This run uses the ASAP7 PDK with modified .lib files. The gates' delay, capacitance and power values were changed, so the results differ from those of the original ASAP7. The other PDK files (.lef, .gds, wire RC) are unchanged.

File: src/rtl/bundle_packer_pkg.sv
`default_nettype none
// ============================================================================
// Module   : bundle_packer_pkg
// Brief    : Shared types and helpers for the bundle packer and slowdown stage.
// Revision : 1.0 - initial release
// ============================================================================
package bundle_packer_pkg;

   // FILL/HOLD encodings, shared with the slowdown stage
   localparam logic [0:0] c_FILL_ENC = 1'b0;
   localparam logic [0:0] c_HOLD_ENC = 1'b1;

   typedef enum logic [0:0] {
      ST_FILL = c_FILL_ENC,
      ST_HOLD = c_HOLD_ENC
   } bp_state_e;

   // Bit offset of bundle slot `slot` for a control word `bw` bits wide
   function automatic int slot_lsb(input int bw, input int slot);
      return bw * slot;
   endfunction

endpackage : bundle_packer_pkg
`default_nettype wire

File: src/rtl/bundle_packer_bin2onehot.sv
`default_nettype none
// ============================================================================
// Module   : bundle_packer_bin2onehot
// Brief    : Binary index to one-hot decoder (inverse of one2bin).
// Revision : 1.0 - initial release
// ============================================================================
module bundle_packer_bin2onehot #(
   parameter int BIN_W = 2,
   parameter int OH_W  = 2
) (
   input  logic [BIN_W-1:0] i_bin,
   output logic [OH_W-1:0]  o_onehot
);

   // One output bit per index value; out-of-range indices decode to zero
   generate
      for (genvar i = 0; i < OH_W; i++) begin : g_oh
         assign o_onehot[i] = (i_bin == BIN_W'(i));
      end
   endgenerate

endmodule : bundle_packer_bin2onehot
`default_nettype wire

File: src/rtl/bundle_packer.sv
`default_nettype none
// ============================================================================
// Module   : bundle_packer
// Brief    : Packs a serial stream of control words into a NUM_FETCH-slot
//            bundle with a contiguous, lowest-first valid mask.
// Revision : 1.0 - initial release
// ============================================================================
module bundle_packer
   import bundle_packer_pkg::*;
#(
   parameter int NUM_FETCH    = 2,
   parameter int BUFFER_WIDTH = 155
) (
   input  logic                              clk,
   input  logic                              rst,
   input  logic                              flush_i,
   input  logic                              in_valid_i,
   output logic                              in_ready_o,
   input  logic [BUFFER_WIDTH-1:0]           in_data_i,
   input  logic                              in_last_i,
   output logic                              out_valid_o,
   input  logic                              out_ready_i,
   output logic [BUFFER_WIDTH*NUM_FETCH-1:0] out_data_o,
   output logic [NUM_FETCH-1:0]              out_mask_o
);

   localparam int                CNT_W      = $clog2(NUM_FETCH + 1);
   localparam logic [CNT_W-1:0]  c_CNT_LAST = CNT_W'(NUM_FETCH - 1);
   localparam logic [CNT_W-1:0]  c_CNT_ONE  = CNT_W'(1);

   bp_state_e                         r_state;
   logic [CNT_W-1:0]                  r_cnt;
   logic [NUM_FETCH-1:0]              r_mask;
   logic [BUFFER_WIDTH*NUM_FETCH-1:0] r_data;

   bp_state_e                         w_state_n;
   logic [CNT_W-1:0]                  w_cnt_n;
   logic [NUM_FETCH-1:0]              w_mask_n;
   logic [BUFFER_WIDTH*NUM_FETCH-1:0] w_data_n;

   logic                              w_in_fire;
   logic                              w_out_fire;
   logic [NUM_FETCH-1:0]              w_slot_oh;

   // Ready is a pure function of state and consumer ready, never of in_valid_i
   assign in_ready_o  = (r_state == ST_FILL) | ((r_state == ST_HOLD) & out_ready_i);
   assign out_valid_o = (r_state == ST_HOLD);
   assign out_data_o  = r_data;
   assign out_mask_o  = r_mask;

   assign w_in_fire   = in_valid_i & in_ready_o;
   assign w_out_fire  = out_valid_o & out_ready_i;

   // Slot write-enable decoded from the fill count
   bundle_packer_bin2onehot #(
      .BIN_W (CNT_W),
      .OH_W  (NUM_FETCH)
   ) u_slot_dec (
      .i_bin    (r_cnt),
      .o_onehot (w_slot_oh)
   );

   // Next-state logic: flush first, then the FILL/HOLD handshake rules
   always_comb begin
      w_state_n = r_state;
      w_cnt_n   = r_cnt;
      w_mask_n  = r_mask;
      w_data_n  = r_data;

      if (flush_i) begin
         w_state_n = ST_FILL;
         w_cnt_n   = '0;
         w_mask_n  = '0;
         w_data_n  = '0;
      end else begin
         case (r_state)
            ST_FILL: begin
               if (w_in_fire) begin
                  // First word of a bundle also zeroes the remaining slots
                  for (int i = 0; i < NUM_FETCH; i++) begin
                     if (w_slot_oh[i]) begin
                        w_data_n[slot_lsb(BUFFER_WIDTH, i) +: BUFFER_WIDTH] = in_data_i;
                     end else if (r_cnt == '0) begin
                        w_data_n[slot_lsb(BUFFER_WIDTH, i) +: BUFFER_WIDTH] = '0;
                     end
                  end
                  w_mask_n = r_mask | w_slot_oh;
                  if ((r_cnt == c_CNT_LAST) || in_last_i) begin
                     w_state_n = ST_HOLD;
                     w_cnt_n   = '0;
                  end else begin
                     w_cnt_n   = r_cnt + c_CNT_ONE;
                  end
               end
            end

            ST_HOLD: begin
               if (w_out_fire) begin
                  if (w_in_fire) begin
                     // Back-to-back: new word opens the next bundle in slot 0
                     w_data_n                 = '0;
                     w_data_n[BUFFER_WIDTH-1:0] = in_data_i;
                     w_mask_n                 = NUM_FETCH'(1);
                     if ((NUM_FETCH == 1) || in_last_i) begin
                        w_state_n = ST_HOLD;
                        w_cnt_n   = '0;
                     end else begin
                        w_state_n = ST_FILL;
                        w_cnt_n   = c_CNT_ONE;
                     end
                  end else begin
                     // Data left in place; the cleared mask marks it stale
                     w_state_n = ST_FILL;
                     w_cnt_n   = '0;
                     w_mask_n  = '0;
                  end
               end
            end

            default: begin
               w_state_n = ST_FILL;
               w_cnt_n   = '0;
               w_mask_n  = '0;
               w_data_n  = '0;
            end
         endcase
      end
   end

   // State, count, mask and slot data registers with asynchronous clear
   always_ff @(posedge clk or posedge rst) begin
      if (rst) begin
         r_state <= ST_FILL;
         r_cnt   <= '0;
         r_mask  <= '0;
         r_data  <= '0;
      end else begin
         r_state <= w_state_n;
         r_cnt   <= w_cnt_n;
         r_mask  <= w_mask_n;
         r_data  <= w_data_n;
      end
   end

endmodule : bundle_packer
`default_nettype wire
File: config.mk
export PLATFORM = asap7
export DESIGN_NAME = bundle_packer
export DESIGN_NICKNAME = d
export VERILOG_FILES = /design/src/rtl/bundle_packer_pkg.sv /design/src/rtl/bundle_packer_bin2onehot.sv /design/src/rtl/bundle_packer.sv
export SDC_FILE = /design/constraint.sdc
export NUM_CORES = 1
export LEC_CHECK = 0
export BUFFER_PORTS_ARGS = -buffer_cell BUFx2_ASAP7_75t_R
export CAP_MARGIN = 30
export CORE_ASPECT_RATIO = 0.6
export CORE_UTILIZATION = 54
export CORNER = WC
export CTS_BUF_LIST = BUFx4_ASAP7_75t_R BUFx8_ASAP7_75t_R
export DETAILED_ROUTE_END_ITERATION = 8
export GPL_TIMING_DRIVEN = 0
export PLACE_DENSITY = 0.83
export SETUP_SLACK_MARGIN = 2.0
export SYNTH_ARGS = -nofsm -noshare
export SYNTH_HDL_FRONTEND = slang
export SYNTH_SLANG_ARGS = --single-unit
export WC_NLDM_LIB_FILES = /design/modified/asap7sc7p5t_AO_RVT_SS_nldm_211120.lib /design/modified/asap7sc7p5t_INVBUF_RVT_SS_nldm_220122.lib /design/modified/asap7sc7p5t_OA_RVT_SS_nldm_211120.lib /design/modified/asap7sc7p5t_SIMPLE_RVT_SS_nldm_211120.lib /design/modified/asap7sc7p5t_SEQ_RVT_SS_nldm_220123.lib
File: constraint.sdc
# times in ps, capacitances in fF
create_clock -name clk -period 1860 [get_ports clk]
set_input_delay 372 -clock clk [delete_from_list [all_inputs] [get_ports clk]]
set_output_delay 372 -clock clk [all_outputs]
set_load 1 [all_outputs]
File: asap7_excerpts/config.mk
# Excerpt of asap7/config.mk
# A value set with ?= is a default, which the design's own settings replace.
export DONT_USE_CELLS          = *x1p*_ASAP7* *xp*_ASAP7*
export DONT_USE_CELLS          += SDF* ICG*
export MIN_ROUTING_LAYER       ?= M2
export MIN_CLK_ROUTING_LAYER   ?= M4
export MAX_ROUTING_LAYER       ?= M7
File: asap7_excerpts/tech.lef
# Excerpt of asap7/lef/asap7_tech_1x_201209.lef
LAYER M1
  TYPE ROUTING ;
  DIRECTION VERTICAL ;
  PITCH 0.036 ;
  WIDTH 0.018 ;
END M1
LAYER M2
  TYPE ROUTING ;
  DIRECTION HORIZONTAL ;
  WIDTH 0.018 ;
  PITCH 0.045 0.036 ;
END M2
LAYER M3
  TYPE ROUTING ;
  DIRECTION VERTICAL ;
  PITCH 0.036 ;
  WIDTH 0.018 ;
END M3
LAYER M4
  TYPE ROUTING ;
  DIRECTION HORIZONTAL ;
  PITCH 0.048 ;
  WIDTH 0.024 ;
END M4
LAYER M5
  TYPE ROUTING ;
  DIRECTION VERTICAL ;
  PITCH 0.048 ;
  WIDTH 0.024 ;
END M5
LAYER M6
  TYPE ROUTING ;
  DIRECTION HORIZONTAL ;
  PITCH 0.064 ;
  WIDTH 0.032 ;
END M6
LAYER M7
  TYPE ROUTING ;
  DIRECTION VERTICAL ;
  PITCH 0.064 ;
  WIDTH 0.032 ;
  TYPE ROUTING ;
  DIRECTION VERTICAL ;
END M7
# Excerpt of asap7/lef/asap7sc7p5t_28_R_1x_220121a.lef
SITE asap7sc7p5t
  CLASS CORE ;
  SIZE 0.054 BY 0.270 ;
END asap7sc7p5t
File: asap7_excerpts/setRC.tcl
# Excerpt of asap7/setRC.tcl
# kohm/um and fF/um, for estimates until the routed wires are extracted.
set_layer_rc -layer M2 -resistance 4.62311E-02 -capacitance 1.84542E-01
set_layer_rc -layer M3 -resistance 3.63251E-02 -capacitance 1.53955E-01
set_layer_rc -layer M4 -resistance 2.03083E-02 -capacitance 1.89434E-01
set_layer_rc -layer M5 -resistance 1.93005E-02 -capacitance 1.71593E-01
set_layer_rc -layer M6 -resistance 1.18619E-02 -capacitance 1.76146E-01
set_layer_rc -layer M7 -resistance 1.25311E-02 -capacitance 1.47030E-01
set_wire_rc -signal -resistance 3.23151E-02 -capacitance 1.73323E-01
set_wire_rc -clock -resistance 5.13971E-02 -capacitance 1.44549E-01
File: asap7_excerpts/modified/cells.lib
/* modified .lib: these are not the original PDK's values */
/* Excerpt of the modified library that the flow read. Cells: for some kinds of gate, the type with
   the most instances after synthesis of the first run. Some cells of the worst setup path after
   layout of the first run are included. Some of that path's arcs have their delay table, with only
   the index points near the path's slews and loads. The other tables are samples, cut to their
   first index points. All files have the units and conditions of the first. Other cells, attributes
   and tables are omitted. */
/* /design/modified/asap7sc7p5t_AO_RVT_SS_nldm_211120.lib (modified) */
library (asap7sc7p5t_AO_RVT_SS_nldm_211120) {
  delay_model : table_lookup;
  capacitive_load_unit (1,ff);
  leakage_power_unit : "1pW";
  time_unit : "1ps";
  voltage_unit : "1V";
  input_threshold_pct_fall : 50;
  input_threshold_pct_rise : 50;
  nom_voltage : 0.63;
  output_threshold_pct_fall : 50;
  output_threshold_pct_rise : 50;
  slew_lower_threshold_pct_fall : 10;
  slew_lower_threshold_pct_rise : 10;
  slew_upper_threshold_pct_fall : 90;
  slew_upper_threshold_pct_rise : 90;
  lu_table_template (delay_template_7x7_x1) {
    variable_1 : input_net_transition;
    variable_2 : total_output_net_capacitance;
  }
  cell (AO21x1_ASAP7_75t_R) {
    area : 0.08748;
    leakage_power () {
      value : 1292.41;
    }
    pin (Y) {
      direction : output;
      function : "(A1 * A2) + (B)";
      timing () {
        related_pin : "A1";
        timing_sense : positive_unate;
        timing_type : combinational;
        cell_rise (delay_template_7x7_x1) {
          index_1 ("5, 10, 20");
          index_2 ("0.72, 1.44, 2.88");
          values ( \
            "25.2663, 30.6428, 40.5484", \
            "26.5593, 31.939, 41.8431", \
            "29.06, 34.4046, 44.312" \
          );
        }
      }
    }
    pin (A1) {
      direction : input;
      capacitance : 0.581392;
    }
    pin (A2) {
      direction : input;
      capacitance : 0.596925;
    }
    pin (B) {
      direction : input;
      capacitance : 0.597929;
    }
  }
}
/* /design/modified/asap7sc7p5t_INVBUF_RVT_SS_nldm_220122.lib (modified) */
library (asap7sc7p5t_INVBUF_RVT_SS_nldm_211120) {
  lu_table_template (delay_template_7x7_x1) {
    variable_1 : input_net_transition;
    variable_2 : total_output_net_capacitance;
  }
  power_lut_template (power_template_7x7_x1) {
    variable_1 : input_transition_time;
    variable_2 : total_output_net_capacitance;
  }
  cell (BUFx2_ASAP7_75t_R) {
    area : 0.0729;
    leakage_power () {
      value : 1546.44;
    }
    pin (Y) {
      direction : output;
      function : "A";
      timing () {
        related_pin : "A";
        timing_sense : positive_unate;
        timing_type : combinational;
        cell_fall (delay_template_7x7_x1) {
          index_1 ("5, 10, 20");
          index_2 ("1.44, 2.88, 5.76");
          values ( \
            "19.66, 22.9595, 28.5682", \
            "20.833, 24.1218, 29.7385", \
            "23.4005, 26.701, 32.3101" \
          );
        }
      }
    }
    pin (A) {
      direction : input;
      capacitance : 0.420395;
    }
  }
  cell (INVx1_ASAP7_75t_R) {
    area : 0.04374;
    leakage_power () {
      value : 502.082;
    }
    pin (Y) {
      direction : output;
      function : "!A";
      timing () {
        related_pin : "A";
        timing_sense : negative_unate;
        timing_type : combinational;
        cell_rise (delay_template_7x7_x1) {
          index_1 ("5, 10");
          index_2 ("0.72, 1.44, 2.88");
          values ( \
            "9.24051, 13.5997, 22.2072", \
            "10.8861, 15.2753, 23.8927" \
          );
        }
      }
      internal_power () {
        related_pin : "A";
        rise_power (power_template_7x7_x1) {
          index_1 ("5, 10, 20");
          index_2 ("0.72, 1.44");
          values ( \
            "0.0939608, 0.0954113", \
            "0.0912748, 0.0933424", \
            "0.0881972, 0.0896266" \
          );
        }
      }
    }
    pin (A) {
      direction : input;
      capacitance : 0.4688;
    }
  }
}
/* /design/modified/asap7sc7p5t_OA_RVT_SS_nldm_211120.lib (modified) */
library (asap7sc7p5t_OA_RVT_SS_nldm_211120) {
  lu_table_template (delay_template_7x7_x1) {
    variable_1 : input_net_transition;
    variable_2 : total_output_net_capacitance;
  }
  cell (OA21x2_ASAP7_75t_R) {
    area : 0.10206;
    leakage_power () {
      value : 3194.47;
    }
    pin (Y) {
      direction : output;
      function : "(A1 * B) + (A2 * B)";
      timing () {
        related_pin : "A1";
        timing_sense : positive_unate;
        timing_type : combinational;
        cell_rise (delay_template_7x7_x1) {
          index_1 ("5, 10");
          index_2 ("1.44, 2.88, 5.76");
          values ( \
            "22.648, 26.9996, 34.595", \
            "23.7963, 28.154, 35.7518" \
          );
        }
      }
    }
    pin (A1) {
      direction : input;
      capacitance : 0.502745;
    }
    pin (A2) {
      direction : input;
      capacitance : 0.532066;
    }
    pin (B) {
      direction : input;
      capacitance : 0.520976;
    }
  }
}
/* /design/modified/asap7sc7p5t_SIMPLE_RVT_SS_nldm_211120.lib (modified) */
library (asap7sc7p5t_SIMPLE_RVT_SS_nldm_211120) {
  lu_table_template (delay_template_7x7_x1) {
    variable_1 : input_net_transition;
    variable_2 : total_output_net_capacitance;
  }
  power_lut_template (power_template_7x7_x1) {
    variable_1 : input_transition_time;
    variable_2 : total_output_net_capacitance;
  }
  cell (AND3x1_ASAP7_75t_R) {
    area : 0.08748;
    leakage_power () {
      value : 1945.06;
    }
    pin (Y) {
      direction : output;
      function : "(A * B * C)";
      timing () {
        related_pin : "A";
        timing_sense : positive_unate;
        timing_type : combinational;
        cell_rise (delay_template_7x7_x1) {
          index_1 ("5, 10");
          index_2 ("0.72, 1.44");
          values ( \
            "19.4178, 22.9502", \
            "20.1508, 23.6623" \
          );
        }
      }
      internal_power () {
        related_pin : "C";
        rise_power (power_template_7x7_x1) {
          index_1 ("5, 10");
          index_2 ("0.72, 1.44, 2.88");
          values ( \
            "0.0799633, 0.0829348, 0.0859901", \
            "0.078055, 0.0809604, 0.0840127" \
          );
        }
      }
    }
    pin (A) {
      direction : input;
      capacitance : 0.609021;
    }
    pin (B) {
      direction : input;
      capacitance : 0.567358;
    }
    pin (C) {
      direction : input;
      capacitance : 0.566481;
    }
  }
  cell (NAND2x1_ASAP7_75t_R) {
    area : 0.08748;
    leakage_power () {
      value : 1417.66;
    }
    pin (Y) {
      direction : output;
      function : "(!A) + (!B)";
      timing () {
        related_pin : "A";
        timing_sense : negative_unate;
        timing_type : combinational;
        cell_rise (delay_template_7x7_x1) {
          index_1 ("5, 10, 20");
          index_2 ("0.72, 1.44, 2.88");
          values ( \
            "14.1904, 18.69, 27.4996", \
            "15.7491, 20.2874, 29.1335", \
            "19.1029, 23.6136, 32.46" \
          );
        }
      }
    }
    pin (A) {
      direction : input;
      capacitance : 0.952646;
    }
    pin (B) {
      direction : input;
      capacitance : 0.952177;
    }
  }
  cell (NOR2x1_ASAP7_75t_R) {
    area : 0.08748;
    leakage_power () {
      value : 1054.97;
    }
    pin (Y) {
      direction : output;
      function : "(!A * !B)";
      timing () {
        related_pin : "A";
        timing_sense : negative_unate;
        timing_type : combinational;
        cell_rise (delay_template_7x7_x1) {
          index_1 ("5, 10, 20");
          index_2 ("0.72, 1.44, 2.88");
          values ( \
            "14.363, 19.1526, 28.6273", \
            "16.0441, 20.8692, 30.3828", \
            "18.9543, 23.8155, 33.3869" \
          );
        }
      }
    }
    pin (A) {
      direction : input;
      capacitance : 0.846185;
    }
    pin (B) {
      direction : input;
      capacitance : 0.860089;
    }
  }
  cell (OR2x2_ASAP7_75t_R) {
    area : 0.08748;
    leakage_power () {
      value : 1481.14;
    }
    pin (Y) {
      direction : output;
      function : "(A) + (B)";
      timing () {
        related_pin : "B";
        timing_sense : positive_unate;
        timing_type : combinational;
        cell_fall (delay_template_7x7_x1) {
          index_1 ("5, 10, 20");
          index_2 ("1.44, 2.88, 5.76");
          values ( \
            "29.5184, 33.9427, 41.2628", \
            "30.5759, 35.0146, 42.3329", \
            "32.9757, 37.4248, 44.7445" \
          );
        }
      }
    }
    pin (A) {
      direction : input;
      capacitance : 0.430461;
    }
    pin (B) {
      direction : input;
      capacitance : 0.443007;
    }
  }
  cell (TIEHIx1_ASAP7_75t_R) {
    area : 0.04374;
    leakage_power () {
      value : 1.39936;
    }
    pin (H) {
      direction : output;
      function : "1";
    }
  }
}
/* /design/modified/asap7sc7p5t_SEQ_RVT_SS_nldm_220123.lib (modified) */
library (asap7sc7p5t_SEQ_RVT_SS_nldm_220123) {
  lu_table_template (delay_template_7x7) {
    variable_1 : input_net_transition;
    variable_2 : total_output_net_capacitance;
  }
  power_lut_template (passive_power_template_7x1) {
    variable_1 : input_transition_time;
  }
  cell (DFFASRHQNx1_ASAP7_75t_R) {
    area : 0.37908;
    leakage_power () {
      value : 3603.95;
    }
    pin (QN) {
      direction : output;
      function : "IQN";
      timing () {
        related_pin : "CLK";
        timing_sense : non_unate;
        timing_type : rising_edge;
        cell_rise (delay_template_7x7) {
          index_1 ("5, 10, 20");
          index_2 ("0.72, 1.44");
          values ( \
            "62.5912, 69.3398", \
            "64.1201, 70.8808", \
            "67.2063, 73.9735" \
          );
        }
      }
    }
    pin (CLK) {
      direction : input;
      capacitance : 0.394924;
      internal_power () {
        when : "(!D * !RESETN * !SETN * !QN)";
        rise_power (passive_power_template_7x1) {
          index_1 ("5, 10, 20");
          values ( \
            "0.233495, 0.231766, 0.229027" \
          );
        }
      }
    }
    pin (D) {
      direction : input;
      capacitance : 0.480308;
    }
    pin (RESETN) {
      direction : input;
      capacitance : 0.640663;
    }
    pin (SETN) {
      direction : input;
      capacitance : 0.934033;
    }
    ff (IQN,IQNN) {
      clear : "!SETN";
      clocked_on : "CLK";
      next_state : "!D";
      preset : "!RESETN";
    }
  }
}
(results with the modified .lib)
Word level (Yosys, flattened, before mapping)
Index checks and enable logic that the tools add are counted.

Logic and storage cells: 49. Input bits: 161. Register bits after elaboration: 315.

Reduce and logical (&&, ||, !) cells: 5. Mux-type cells: 27. $add $sub $neg: 1. Bitwise logic cells: 5. Equality and inequality tests: 6.

Operators with widths (number): 310-bit two-way mux (4); 310-bit one-hot mux with 2 select lines (1); 155-bit two-way mux (3); 2-bit two-way mux (8); 1-bit two-way mux (8); 2-bit one-hot mux with 2 select lines (2); 4-bit AND reduction (2); 3-bit by 2-bit != test with 1-bit output, second input constant (2); 3-bit != test, second input constant (2); 4-bit != test, second input constant (1); 2-bit by 1-bit adder with 2-bit output, second input constant (1); 1-bit bitwise AND (2); 2-bit by 1-bit equality test with 1-bit output, second input constant (1); 2-bit zero test (1); 2-bit bitwise OR (1); 1-bit one-hot mux with 2 select lines (1); 2-bit AND reduction (1); 1-bit logical OR (1); 1-bit NOT (1); 1-bit bitwise OR (1).

Depth between registers and ports, before layout
Gate-level depths: netlist of the first run.

Depth after elaboration: 7. Gate-level depth with buffers: 8. Depth with buffers taken out: 4.

Modules after synthesis
From an unflattened synthesis of the first run, not the netlist that was laid out.

Cells, all modules: 1049. Area total of the unflattened synthesis: 193.025 µm².

By module, submodules not included: bundle_packer (area each 192.675 µm², instances 1, cells an instance 1046); bundle_packer_bin2onehot (area each 0.350 µm², instances 1, cells an instance 3).

Worst setup path after synthesis of the first run
Ideal clock, no wire load.

Path type: input -> output. Start point: input out_ready_i. End point: output in_ready_o. Buffers on the path: 1. Arrival time: 420.3 ps. Stages: 2. Data required time: 1488.0 ps. Path slack: 1067.7 ps. Path through: OR2x2 > BUFx2.

Longest elaborated chain between the ends: 2.

Ends and longest elaborated chain: start, declared (RTL line bundle_packer.sv:22) `input logic out_ready_i,`; 1-bit bitwise AND (RTL line bundle_packer.sv:46) `assign in_ready_o = (r_state == ST_FILL) | ((r_state == ST_HOLD) & out_ready_i);`; 1-bit bitwise OR (RTL line bundle_packer.sv:46); end, declared (RTL line bundle_packer.sv:18) `output logic in_ready_o,`.

No other way between the ends.

Worst setup path in the final report of the first run
Ends and elaborated chain as after synthesis.

The excerpt's cells in the synthesized netlist of the first run
Instances and area: INVx1 (number 319, area of all instances 13.953 µm²); DFFASRHQNx1 (number 315, area of all instances 119.410 µm²); AND3x1 (number 156, area of all instances 13.647 µm²); AO21x1 (number 156, area of all instances 13.647 µm²); NOR2x1 (number 154, area of all instances 13.472 µm²); BUFx2 (number 98, area of all instances 7.144 µm²); OA21x2 (number 5, area of all instances 0.510 µm²); OR2x2 (number 3, area of all instances 0.262 µm²); NAND2x1 (number 1, area of all instances 0.087 µm²); TIEHIx1 (number 1, area of all instances 0.044 µm²); types not in the excerpt (18) (number 196, area of all instances 24.349 µm²); total (number 1404, area of all instances 206.526 µm²).

Worst setup path after layout of the first run, arc by arc
With extracted wires. A load is pins plus wire; the timer also models wire resistance, so a delay can differ from the table's value at that load.

Path type: input -> output. Input arrival: 372.0 ps.

Arcs: BUFx2 (arc A to Y, transitions fall to fall, wire delay to the input 0.1 ps, slew at the input 0.3 ps, load 2.45 fF, arc delay 20.7 ps, output arrival 392.8 ps); OR2x2 (arc B to Y, transitions fall to fall, wire delay to the input 0.4 ps, slew at the input 14.4 ps, load 0.45 fF, arc delay 28.6 ps, output arrival 421.8 ps); BUFx2 (arc A to Y, transitions fall to fall, wire delay to the input 0.0 ps, slew at the input 10.7 ps, load 2.11 fF, arc delay 22.5 ps, output arrival 444.3 ps); BUFx2 (arc A to Y, transitions fall to fall, wire delay to the input 0.1 ps, slew at the input 13.1 ps, load 2.08 fF, arc delay 22.9 ps, output arrival 467.3 ps).

Arrival time: 467.8 ps. Data required time: 1488.0 ps. Path slack: 1020.2 ps.

(results with the modified .lib)
==> results.txt, run 1 <==
----------------------------------------------------
[Floorplanning]
  Die Height ... 17.1 µm
  Die X-Extent ... 27.2 µm
  Effective utilization at floorplan ... 55.1%
  CORE AREA ... 374 µm²
  Number of rows created at floorplan ... 55
  Number of ports placed on the die boundary ... 475
  Overall die area ... 467 µm²

[Synthesis]
  Async S/R FF share, synth ... 100%
  Dominant synthesized flop cell ... DFFASRHQNx1_ASAP7_75t_R
  Number of standard cells after synthesis ... 1404
  Distinct cell type count after synthesis ... 28
  #FFs+latches synth ... 315
  Post-synth design cell area ... 207 µm²
  Post-synthesis sequential area ratio ... 57.8%
  Mean cell area of the mapped netlist ... 0.147 µm²
  Yosys Warn Count ... 1

[Cells and area]
  Diodes inserted ... 0
  Final net count ... 2404
  Fraction of final layout cells sized beyond drive strength 1 ... 33.1%
  Top library cells by usage in the layout, fill and taps aside ... BUFx2_ASAP7_75t_R (571), INVx1_ASAP7_75t_R (318), DFFASRHQNx1_ASAP7_75t_R (315), TIEHIx1_ASAP7_75t_R (315)
  Most common cell after layout, fill and taps aside ... BUFx2_ASAP7_75t_R
  Area growth from synthesis to layout ... 31.5%
  Finished Core Util ... 72.5%

[Route]
  Residual DRC count ... 0
  Number of antenna-violating nets in the routed design ... 0
  Total wirelength of the detailed-routed design ... 5.93 mm
  Detailed-route via count ... 17.5k
  Initial DRC Count ... 558
  Number of iterations in the first detailed-routing pass ... 6
  Avg Vias per Cell ... 7.27
  Wire length per cell ... 2.47 µm

[Timing]
  RSZ-0062 raised after global routing ... false
  Max Transition Viols Final ... 0
  Remaining max-slew budget at the tightest pin ... 67.7%
  Total negative slack ... 0 ps
  Worst-margin pin slew ... 104 ps
  Hold Fails Final Rpt ... 0
  Setup violation total in the final timing report ... 0
  Fmax achieved ... 1.19 GHz
  Final worst-path cycle share ... 45.1%
  Setup skew after layout ... 4.16 ps
  Final Critical Period ... 840 ps

[Global route]
  First-pass GRT wire length ... 8.80 mm
  Overall fraction of global-route tracks in use ... 14.9%
  Total congestion overflow ... 0
  Largest net degree at the start of global routing ... 36
  Via count of the first global-routing pass ... 15.9k

[Place]
  Final GP Congestion ... 0.606
  Final HPWL DP ... 4.62 mm
  Number of buffers inserted by port buffering ... 473

[Critical path]
  Cells along the critical path ... BUFx2 > OR2x2 > BUFx2 > BUFx2
  Critical path class ... input port to output port
  Delay of the slowest cell on the worst path ... 29 ps
  Top cell family by delay on the critical path ... buffers and inverters
  Kind of capture point of the worst setup path ... output port
  End of the worst register-to-register path ... out_data_o[176]
  Launching instance or port of the critical path ... out_ready_i
  R2R Path Start ... r_cnt[1]
  Most frequent CP cell ... BUFx2_ASAP7_75t_R
  Worst Reg2Reg Path Length in Cells ... 6
  Critical-path top delay cell ... OR2x2_ASAP7_75t_R
  Cell count along the critical path ... 4
  Critical path arrival ... 468 ps
  Worst path bufs/invs ... 3
  Category of the worst setup path launch point ... input port
  Worst setup path end ... in_ready_o
  Highest net fanout along the worst path ... 4
  Setup slack of the worst register-to-register path ... 1496 ps
  Required time of the worst setup path ... 1488 ps

[Clock network]
  CTS clk-pin slew, worst paths ... 15 ps
  Number of buffers inserted during clock tree synthesis ... 40
  Number of cells upsized or downsized after cts ... 0
  Clock network latency to the later pin of the worst-skew pair ... 76 ps
  Post-CTS Setup Inserts ... 0
  Cell chosen for the clock root ... BUFx8_ASAP7_75t_R
  Number of buffers on the longest clock path ... 3
  Number of sinks driven by the clock tree ... 315
  Cts hold-fix bufs ... 0
  TritonCTS clock tree ... done
  Number of H-tree levels ... 2

[Min path]
  Min-Delay Startpoint ... out_mask_o[1]
  Hold crit path type ... flip-flop to flip-flop

[Power and ir drop]
  Maximum vdd ir drop ... 528 µV
  Pleak ... 2500 nW
  Post-layout power ... 331 µW
  P per Cell Area ... 1220 nW/µm²

[Job]
  Reported max-cap violation count ... 0

[Run status]
  Status ... completed

----------------------------------------------------
## state kept, by name, indices dropped and copies added (netlist names)
signal and cells:
out_valid_o 1, out_mask_o 2, out_data_o 310, r_cnt 2
## worst min path at each step
stage	cells past startpoint	end
3_5_place_dp	1	out_mask_o[1]
2_1_floorplan	1	out_mask_o[1]
5_1_grt	1	out_mask_o[1]
3_3_place_gp	1	out_mask_o[1]
4_1_cts	1	out_mask_o[1]
6_report	1	out_mask_o[1]
## per-layer routing
metal | up-vias | track usage (%) | routed length (µm)
M5 | 2 | 6.85 | 477
M7 | - | 0 | 0
M1 | 5959 | - | -
M2 | 9143 | 33.0 | 1730
M3 | 1942 | 28.4 | 2740
M6 | 0 | 0 | 3
M4 | 450 | 5.90 | 983
## cell usage after synthesis (4+ instances only)
library cell / count / area (µm²)
AO32x1_ASAP7_75t_R: 94 / 11.0
OA211x2_ASAP7_75t_R: 4 / 0.467
AO32x2_ASAP7_75t_R: 60 / 7.87
AND3x1_ASAP7_75t_R: 156 / 13.6
OA21x2_ASAP7_75t_R: 5 / 0.510
BUFx12f_ASAP7_75t_R: 7 / 1.84
NOR2x1_ASAP7_75t_R: 154 / 13.5
BUFx3_ASAP7_75t_R: 16 / 1.40
AO21x1_ASAP7_75t_R: 156 / 13.6
BUFx2_ASAP7_75t_R: 98 / 7.14
DFFASRHQNx1_ASAP7_75t_R: 315 / 119
INVx1_ASAP7_75t_R: 319 / 14.0
## per-stage QoR
step	area [µm²]	hold WS (ps)	instances	setup WS, ps
4_1_cts	272	83.3	2406	1020
3_3_place_gp	259	80.3	2329	-166
2_1_floorplan	220	75.8	1718	208
5_1_grt	272	89.9	2406	1018
3_5_place_dp	262	83.3	2339	1020
6_report	272	81.4	2406	1020
## worst reg2reg max path, stage delays in order (launching register included)
cell and delay (ps):
DFFASRHQNx1_ASAP7_75t_R 90, NAND2x1_ASAP7_75t_R 26, OR3x2_ASAP7_75t_R 55, NOR2x2_ASAP7_75t_R 54
BUFx12f_ASAP7_75t_R 39, BUFx12f_ASAP7_75t_R 29, AO32x2_ASAP7_75t_R 45
## logic make-up (layout without fill, tap and decap cells)
logic type,Yosys count,after routing,share of synthesized area (%)
buffers and inverters,443,993,11.9
AOI/OAI and AO/OA,324,324,16.6
and+or+nand+nor,321,321,13.7
DFF,315,315,57.8
other,1,315,0.0212
## cell type report
cell class                 instances  area, µm²
clock inverter                     7      0.437
fill                            1843        103
tie                              315       13.8
timing repair buffer             483       37.7
buffer                           123       10.6
tap                              138       4.02
clock buffer                      60       9.11
inverter                         320       14.0
sequential                       315        119
multi-input combinational        645       62.4
## report_power, final
part | switching, mW | internal [mW]
clock network | 0.0503 | 0.0865
logic | 0.0354 | 0.0332
registers | 0.00476 | 0.118
No activity file was read; power rests on OpenSTA's default activity.
==> run 2: changes to the inputs <==
CORE_UTILIZATION = 49   (was 54)
PLACE_DENSITY = 0.8   (was 0.83)
clock period = 730 ps   (was 1860 ps; I/O delays follow)
(results with the modified .lib)
==> run 2 against run 1 <==
Via count about the same; first-iteration DRC count decreased by 13%; cell area decreased by 0.47%; register-to-register slack got worse by 1100 ps; critical path depth unchanged; clock power increased to 2.6 times the previous value; largest cell class unchanged.
==> results.txt, run 2 (same netlist as run 1, synthesis figures left out) <==
----------------------------------------------------
[Global route]
  Overall fraction of global-route tracks in use ... 13.8% (-1.1 points)
  Largest net degree at the start of global routing ... 101 (+180%)
  First-pass GRT wire length ... 8.94 mm (+1.7%)
  Total congestion overflow ... 0 (unchanged)
  Via count of the first global-routing pass ... 15.9k (+0.013%)

[Critical path]
  R2R Path Start ... r_cnt[1]
  Kind of capture point of the worst setup path ... output port
  Delay of the slowest cell on the worst path ... 74 ps (+45 ps)
  Critical-path top delay cell ... DFFASRHQNx1_ASAP7_75t_R
  Cells along the critical path ... BUFx6f > OR2x2 > BUFx2 > BUFx2
  Category of the worst setup path launch point ... flip-flop
  Required time of the worst setup path ... 584 ps (-904 ps)
  Setup slack of the worst register-to-register path ... 364 ps (-1132 ps)
  Most frequent CP cell ... BUFx2_ASAP7_75t_R
  Critical path arrival ... 254 ps (-214 ps)
  Launching instance or port of the critical path ... out_valid_o
  Critical path class ... flip-flop to output port
  Highest net fanout along the worst path ... 9 (+5)

[Route]
  Number of iterations in the first detailed-routing pass ... 6 (unchanged)
  Wire length per cell ... 2.51 µm (+1.7%)
  Number of antenna-violating nets in the routed design ... 0 (unchanged)
  Initial DRC Count ... 487 (-13%)
  Detailed-route via count ... 17.5k (-0.040%)
  Total wirelength of the detailed-routed design ... 6.05 mm (+1.9%)
  Avg Vias per Cell ... 7.25 (-0.25%)
  Residual DRC count ... 0 (unchanged)

[Timing]
  RSZ-0062 raised after global routing ... false
  Hold Fails Final Rpt ... 0 (unchanged)
  Worst hold slack across all endpoints ... 81.8 ps (+0.401 ps)
  Worst-margin pin slew ... 206 ps (+102 ps)
  Max Transition Viols Final ... 0 (unchanged)
  Final Critical Period ... 400 ps
  Total negative slack ... 0 ps (unchanged)
  Setup violation total in the final timing report ... 0 (unchanged)
  Final worst-path cycle share ... 54.7%
  Fmax achieved ... 2.50 GHz
  Remaining max-slew budget at the tightest pin ... 35.7% (-32 points)
  Final worst-path setup slack ... 330 ps (-690 ps)
  Setup skew after layout ... 4.22 ps (+0.0537 ps)

[Floorplanning]
  Number of rows created at floorplan ... 58 (+5.5%)
  Die X-Extent ... 28.5 µm (+4.6%)
  Effective utilization at floorplan ... 49.8% (-5.3 points)
  Number of ports placed on the die boundary ... 475 (unchanged)
  Overall die area ... 510 µm² (+9.2%)
  Die Height ... 17.9 µm (+4.4%)
  CORE AREA ... 414 µm² (+11%)

[Cells and area]
  Largest register FFs ... 310 (unchanged)
  Area occupied by multi-input gates ... 62.4 µm² (unchanged)
  Final Cell Area ... 270 µm² (-0.47%)
  Diodes inserted ... 0 (unchanged)
  Area growth from synthesis to layout ... 30.9%
  Most common cell after layout, fill and taps aside ... BUFx2_ASAP7_75t_R
  Fraction of final layout cells sized beyond drive strength 1 ... 33.0% (-0.089 points)
  Area of all sequential standard cells ... 119 µm² (unchanged)
  Top library cells by usage in the layout, fill and taps aside ... BUFx2_ASAP7_75t_R (571), INVx1_ASAP7_75t_R (318), DFFASRHQNx1_ASAP7_75t_R (315), TIEHIx1_ASAP7_75t_R (315)
  Finished Core Util ... 65.2% (-7.3 points)
  Layout fillers ... 2131 (+16%)
  Final net count ... 2398 (-0.25%)
  Final instance count without filler cells ... 2411 (+0.21%)

[Power and ir drop]
  Maximum vdd ir drop ... 1960 µV (+270%)
  P per Cell Area ... 3120 nW/µm² (+160%)
  Pleak ... 2470 nW (-1.2%)
  Post-layout power ... 843 µW (+150%)

[Clock network]
  Number of buffers inserted during clock tree synthesis ... 41 (+2.5%)
  Number of H-tree levels ... 2 (unchanged)
  CTS clk-pin slew, worst paths ... 15 ps (about the same)
  Number of buffers on the longest clock path ... 3 (unchanged)
  Number of cells upsized or downsized after cts ... 0 (unchanged)
  Clock network latency to the later pin of the worst-skew pair ... 77 ps (about the same)
  TritonCTS clock tree ... done
  Cts hold-fix bufs ... 0 (unchanged)
  Cell chosen for the clock root ... BUFx8_ASAP7_75t_R
  Number of sinks driven by the clock tree ... 315 (unchanged)
  Post-CTS Setup Inserts ... 0 (unchanged)

[Place]
  Final HPWL DP ... 4.63 mm (+0.16%)
  Instance area at placement ... 260 µm² (-0.59%)
  Number of buffers inserted by port buffering ... 473 (unchanged)
  Number of placed instances, taps included ... 2340 (+0.043%)
  Final GP Congestion ... 0.605 (-0.18%)
  Pre-CTS setup slack ... 286 ps (-734 ps)

[Run status]
  Status ... completed

[Min path]
  Hold crit path type ... flip-flop to flip-flop
  Min-Delay Startpoint ... out_mask_o[1]

[Job]
  Reported max-cap violation count ... 0 (unchanged)

----------------------------------------------------
-- run 2: worst paths after layout --
kind	cells past startpoint	endpoint
max reg2reg	6	out_data_o[205]
min reg2reg	1	out_mask_o[1]
max	4	in_ready_o
min	1	out_mask_o[1]
min in group asynchronous	2	out_mask_o[0]
max in group asynchronous	4	out_data_o[64]
-- run 2: worst max-delay path: cells and delay by family (launching register included) --
kind / cells / cell delay [ps]
and+or+nand+nor: 1 / 29
buffers and inverters: 3 / 72
DFF: 1 / 74
-- run 2: metal layers --
metal	part of all wire [%]	track usage [%]	vias up	wire length, µm
M1	-	-	5950	-
M2	31	30.5	9258	1880
M3	46	26.2	1799	2760
M4	14	5.00	478	859
M5	9.1	6.72	2	548
M6	0	0	2	0
M7	0	0	-	0
-- run 2: layout make-up --
| type | count | share of cell area, % |
|---|---|---|
| buffer | 123 | 3.94 |
| multi-input combinational | 645 | 23.1 |
| sequential | 315 | 44.2 |
| clock buffer | 60 | 3.37 |
| tie | 315 | 5.10 |
| clock inverter | 11 | 0.259 |
| inverter | 320 | 5.24 |
| tap | 146 | 1.58 |
| timing repair buffer | 476 | 13.2 |
-- run 2: power breakdown --
part | internal (mW) | total (mW) | switching, mW
logic | 0.0822 | 0.174 | 0.0898
registers | 0.301 | 0.314 | 0.0120
clock network | 0.222 | 0.355 | 0.133
==> run 3: changes to the inputs <==
clock period = 330 ps   (was 730 ps; I/O delays follow)
(results with the modified .lib)
==> run 3 against run 2 <==
Largest power group unchanged; critical path depth up 4; largest cell class unchanged; sequential share of layout area shrank 0.17 points; die area is the same; first-iteration DRC count is 23% higher; final cell count grew 0.25%; hold slack worse by 69 ps; wire length rose by 0.41%; core utilization up 0.25 points; clock power increased by 130%.
==> results.txt, run 3 (same netlist as run 1, synthesis figures left out) <==
----------------------------------------------------
[Clock network]
  Cell chosen for the clock root ... BUFx8_ASAP7_75t_R
  Number of buffers inserted during clock tree synthesis ... 41 (unchanged)
  Number of sinks driven by the clock tree ... 315 (unchanged)
  Number of buffers on the longest clock path ... 3 (unchanged)
  TritonCTS clock tree ... done
  CTS clk-pin slew, worst paths ... 15 ps (about the same)
  Number of H-tree levels ... 2 (unchanged)
  Clock network latency to the later pin of the worst-skew pair ... 77 ps (about the same)

[Run status]
  Status ... completed

[Timing]
  Max Transition Viols Final ... 0 (unchanged)
  Final worst-path cycle share ... 99.3%
  RSZ-0062 raised after global routing ... true
  Worst hold slack across all endpoints ... 12.7 ps (-69.1 ps)
  Setup violation total in the final timing report ... 0 (unchanged)
  Hold Fails Final Rpt ... 0 (unchanged)
  Final worst-path setup slack ... 2.24 ps (-328 ps)
  Worst-margin pin slew ... 316 ps (+110 ps)
  Setup skew after layout ... 4.27 ps (+0.0483 ps)
  Fmax achieved ... 3.05 GHz
  Remaining max-slew budget at the tightest pin ... 1.31% (-34 points)
  Final Critical Period ... 328 ps
  Total negative slack ... 0 ps (unchanged)

[Critical path]
  Delay of the slowest cell on the worst path ... 75 ps (about the same)
  Critical-path top delay cell ... DFFASRHQNx1_ASAP7_75t_R
  Worst setup path end ... out_data_o[200]
  Most frequent CP cell ... BUFx6f_ASAP7_75t_R
  Cells along the critical path ... BUFx6f > NAND2x1 > OA21x2 > OR2x2 > BUFx6f > BUFx6f > BUFx4f > AO32x2
  Setup slack of the worst register-to-register path ... 2 ps (-362 ps)
  Cell count along the critical path ... 8 (+4)
  End of the worst register-to-register path ... out_data_o[200]
  Worst Reg2Reg Path Length in Cells ... 8 (+2)
  Highest net fanout along the worst path ... 10 (+1)
  Required time of the worst setup path ... 379 ps (-205 ps)
  Launching instance or port of the critical path ... out_valid_o
  Worst path bufs/invs ... 4 (+1)
  Critical path arrival ... 377 ps (+123 ps)
  Kind of capture point of the worst setup path ... flip-flop
  Category of the worst setup path launch point ... flip-flop
  R2R Path Start ... out_valid_o
  Critical path class ... flip-flop to flip-flop
  Top cell family by delay on the critical path ... buffers and inverters

[Route]
  Initial DRC Count ... 597 (+23%)
  Number of iterations in the first detailed-routing pass ... 4 (-2)
  Total wirelength of the detailed-routed design ... 6.07 mm (+0.41%)
  Residual DRC count ... 0 (unchanged)
  Avg Vias per Cell ... 7.24 (-0.17%)
  Number of antenna-violating nets in the routed design ... 0 (unchanged)
  Detailed-route via count ... 17.5k (+0.074%)
  Wire length per cell ... 2.51 µm (+0.16%)

[Global route]
  First-pass GRT wire length ... 8.97 mm (+0.32%)
  M2 routing resource usage after global routing ... 30.4% (-0.15 points)
  M3 GRT Util ... 26.8% (+0.58 points)
  Overall fraction of global-route tracks in use ... 13.8% (+0.047 points)
  M4 usage ... 4.75% (-0.25 points)
  Total congestion overflow ... 0 (unchanged)
  Largest net degree at the start of global routing ... 112 (+11%)
  Via count of the first global-routing pass ... 15.9k (+0.35%)
  GRT Max-Usage Layer ... M2

[Cells and area]
  Final Cell Area ... 271 µm² (+0.38%)
  Largest register FFs ... 310 (unchanged)
  Top library cells by usage in the layout, fill and taps aside ... BUFx2_ASAP7_75t_R (553), INVx1_ASAP7_75t_R (318), DFFASRHQNx1_ASAP7_75t_R (315), TIEHIx1_ASAP7_75t_R (315)
  Final net count ... 2401 (+0.13%)
  Most common cell after layout, fill and taps aside ... BUFx2_ASAP7_75t_R
  Final instance count without filler cells ... 2417 (+0.25%)
  Finished Core Util ... 65.5% (+0.25 points)
  Fraction of final layout cells sized beyond drive strength 1 ... 33.2% (+0.18 points)
  Area growth from synthesis to layout ... 31.4%
  Diodes inserted ... 0 (unchanged)

[Power and ir drop]
  Sequential group share of total power ... 36.9% (-0.3 points)
  P_int ... 1.36 mW (+120%)
  Total net switching power ... 520 µW (+120%)
  Maximum vdd ir drop ... 3770 µV (+92%)
  Share of total power in the clock network ... 42.6% (+0.5 points)
  Combinational power share ... 20.5% (about the same)
  Pleak ... 2500 nW (+1.1%)
  P per Cell Area ... 6930 nW/µm² (+120%)
  Post-layout power ... 1.88 mW (+120%)
  Switching power as a share of total power ... 27.7% (-0.21 points)

[Floorplanning]
  Number of rows created at floorplan ... 58 (unchanged)
  Die X-Extent ... 28.5 µm (unchanged)
  CORE AREA ... 414 µm² (unchanged)
  Number of ports placed on the die boundary ... 475 (unchanged)
  Overall die area ... 510 µm² (unchanged)
  Effective utilization at floorplan ... 49.8% (unchanged)
  Die Height ... 17.9 µm (unchanged)

[Place]
  Final GP Congestion ... 0.612 (+1.1%)
  Number of buffers inserted by port buffering ... 473 (unchanged)
  Final HPWL DP ... 4.63 mm (about the same)
  Instance area at placement ... 260 µm² (-0.16%)
  Number of placed instances, taps included ... 2339 (-0.043%)
  Pre-CTS setup slack ... -37.0 ps (-323 ps)

[Min path]
  Hold crit path type ... input port to asynchronous set/reset pin

[Job]
  Reported max-cap violation count ... 0 (unchanged)

----------------------------------------------------
-- run 3: cell count changes in the layout (fill, tap and decap cells not counted), moves of 2 or more --
cell / delta
BUFx3_ASAP7_75t_R: +13
BUFx6f_ASAP7_75t_R: +7
BUFx8_ASAP7_75t_R: +2
INVx3_ASAP7_75t_R: +2
BUFx4f_ASAP7_75t_R: +2
BUFx2_ASAP7_75t_R: -18
-- run 3: worst min path at each step --
stage | from | endpoint | cells past startpoint
4_1_cts | in_data_i[98] | out_data_o[253] | 2
3_3_place_gp | out_mask_o[1] | out_mask_o[1] | 1
3_5_place_dp | out_mask_o[1] | out_mask_o[1] | 1
5_1_grt | rst | out_data_o[164] | 2
6_report | rst | out_data_o[154] | 2
2_1_floorplan | out_mask_o[1] | out_mask_o[1] | 1
-- run 3: routing by layer --
layer / share of wire (%) / wire length (µm) / vias up
M5: 9.1 / 550 / 6
M6: 0 / 0 / 4
M1: - / - / 5959
M7: 0 / 0 / -
M3: 46 / 2790 / 1828
M4: 14 / 842 / 487
M2: 31 / 1880 / 9218
-- run 3: worst reg2reg max path, delay by kind of cell (launching register included) --
family	cells	stage delay, ps
buffers and inverters	4	108
AO/OA/AOI/OAI	2	73
flip-flops	1	75
AND/OR/NAND/NOR	2	44
-- run 3: power groups by stage --
stage | registers (mW) | clock network [mW] | logic (mW)
floorplan | 0.699 | 0 | 0.240
finish | 0.694 | 0.800 | 0.386
global route | 0.696 | 0.836 | 0.403
CTS | 0.693 | 0.801 | 0.380
detailed placement | 0.703 | 0 | 0.377
global placement | 0.703 | 0 | 0.371
-- run 3: layout make-up --
type,instances,area [µm²]
buffer,123,11.2
fill,2123,143
clock buffer,61,9.36
tap,146,4.26
clock inverter,13,0.816
sequential,315,119
timing repair buffer,479,35.8
inverter,320,14.2
tie,315,13.8
multi-input combinational,645,62.4
-- run 3: timing repair --
action	in CTS	in global routing
endpoints found under the setup margin	170	224
pin swaps	1	17
setup buffers	3	1
gates resized for setup	6	26
hold buffers	0	0
cloned	0	0
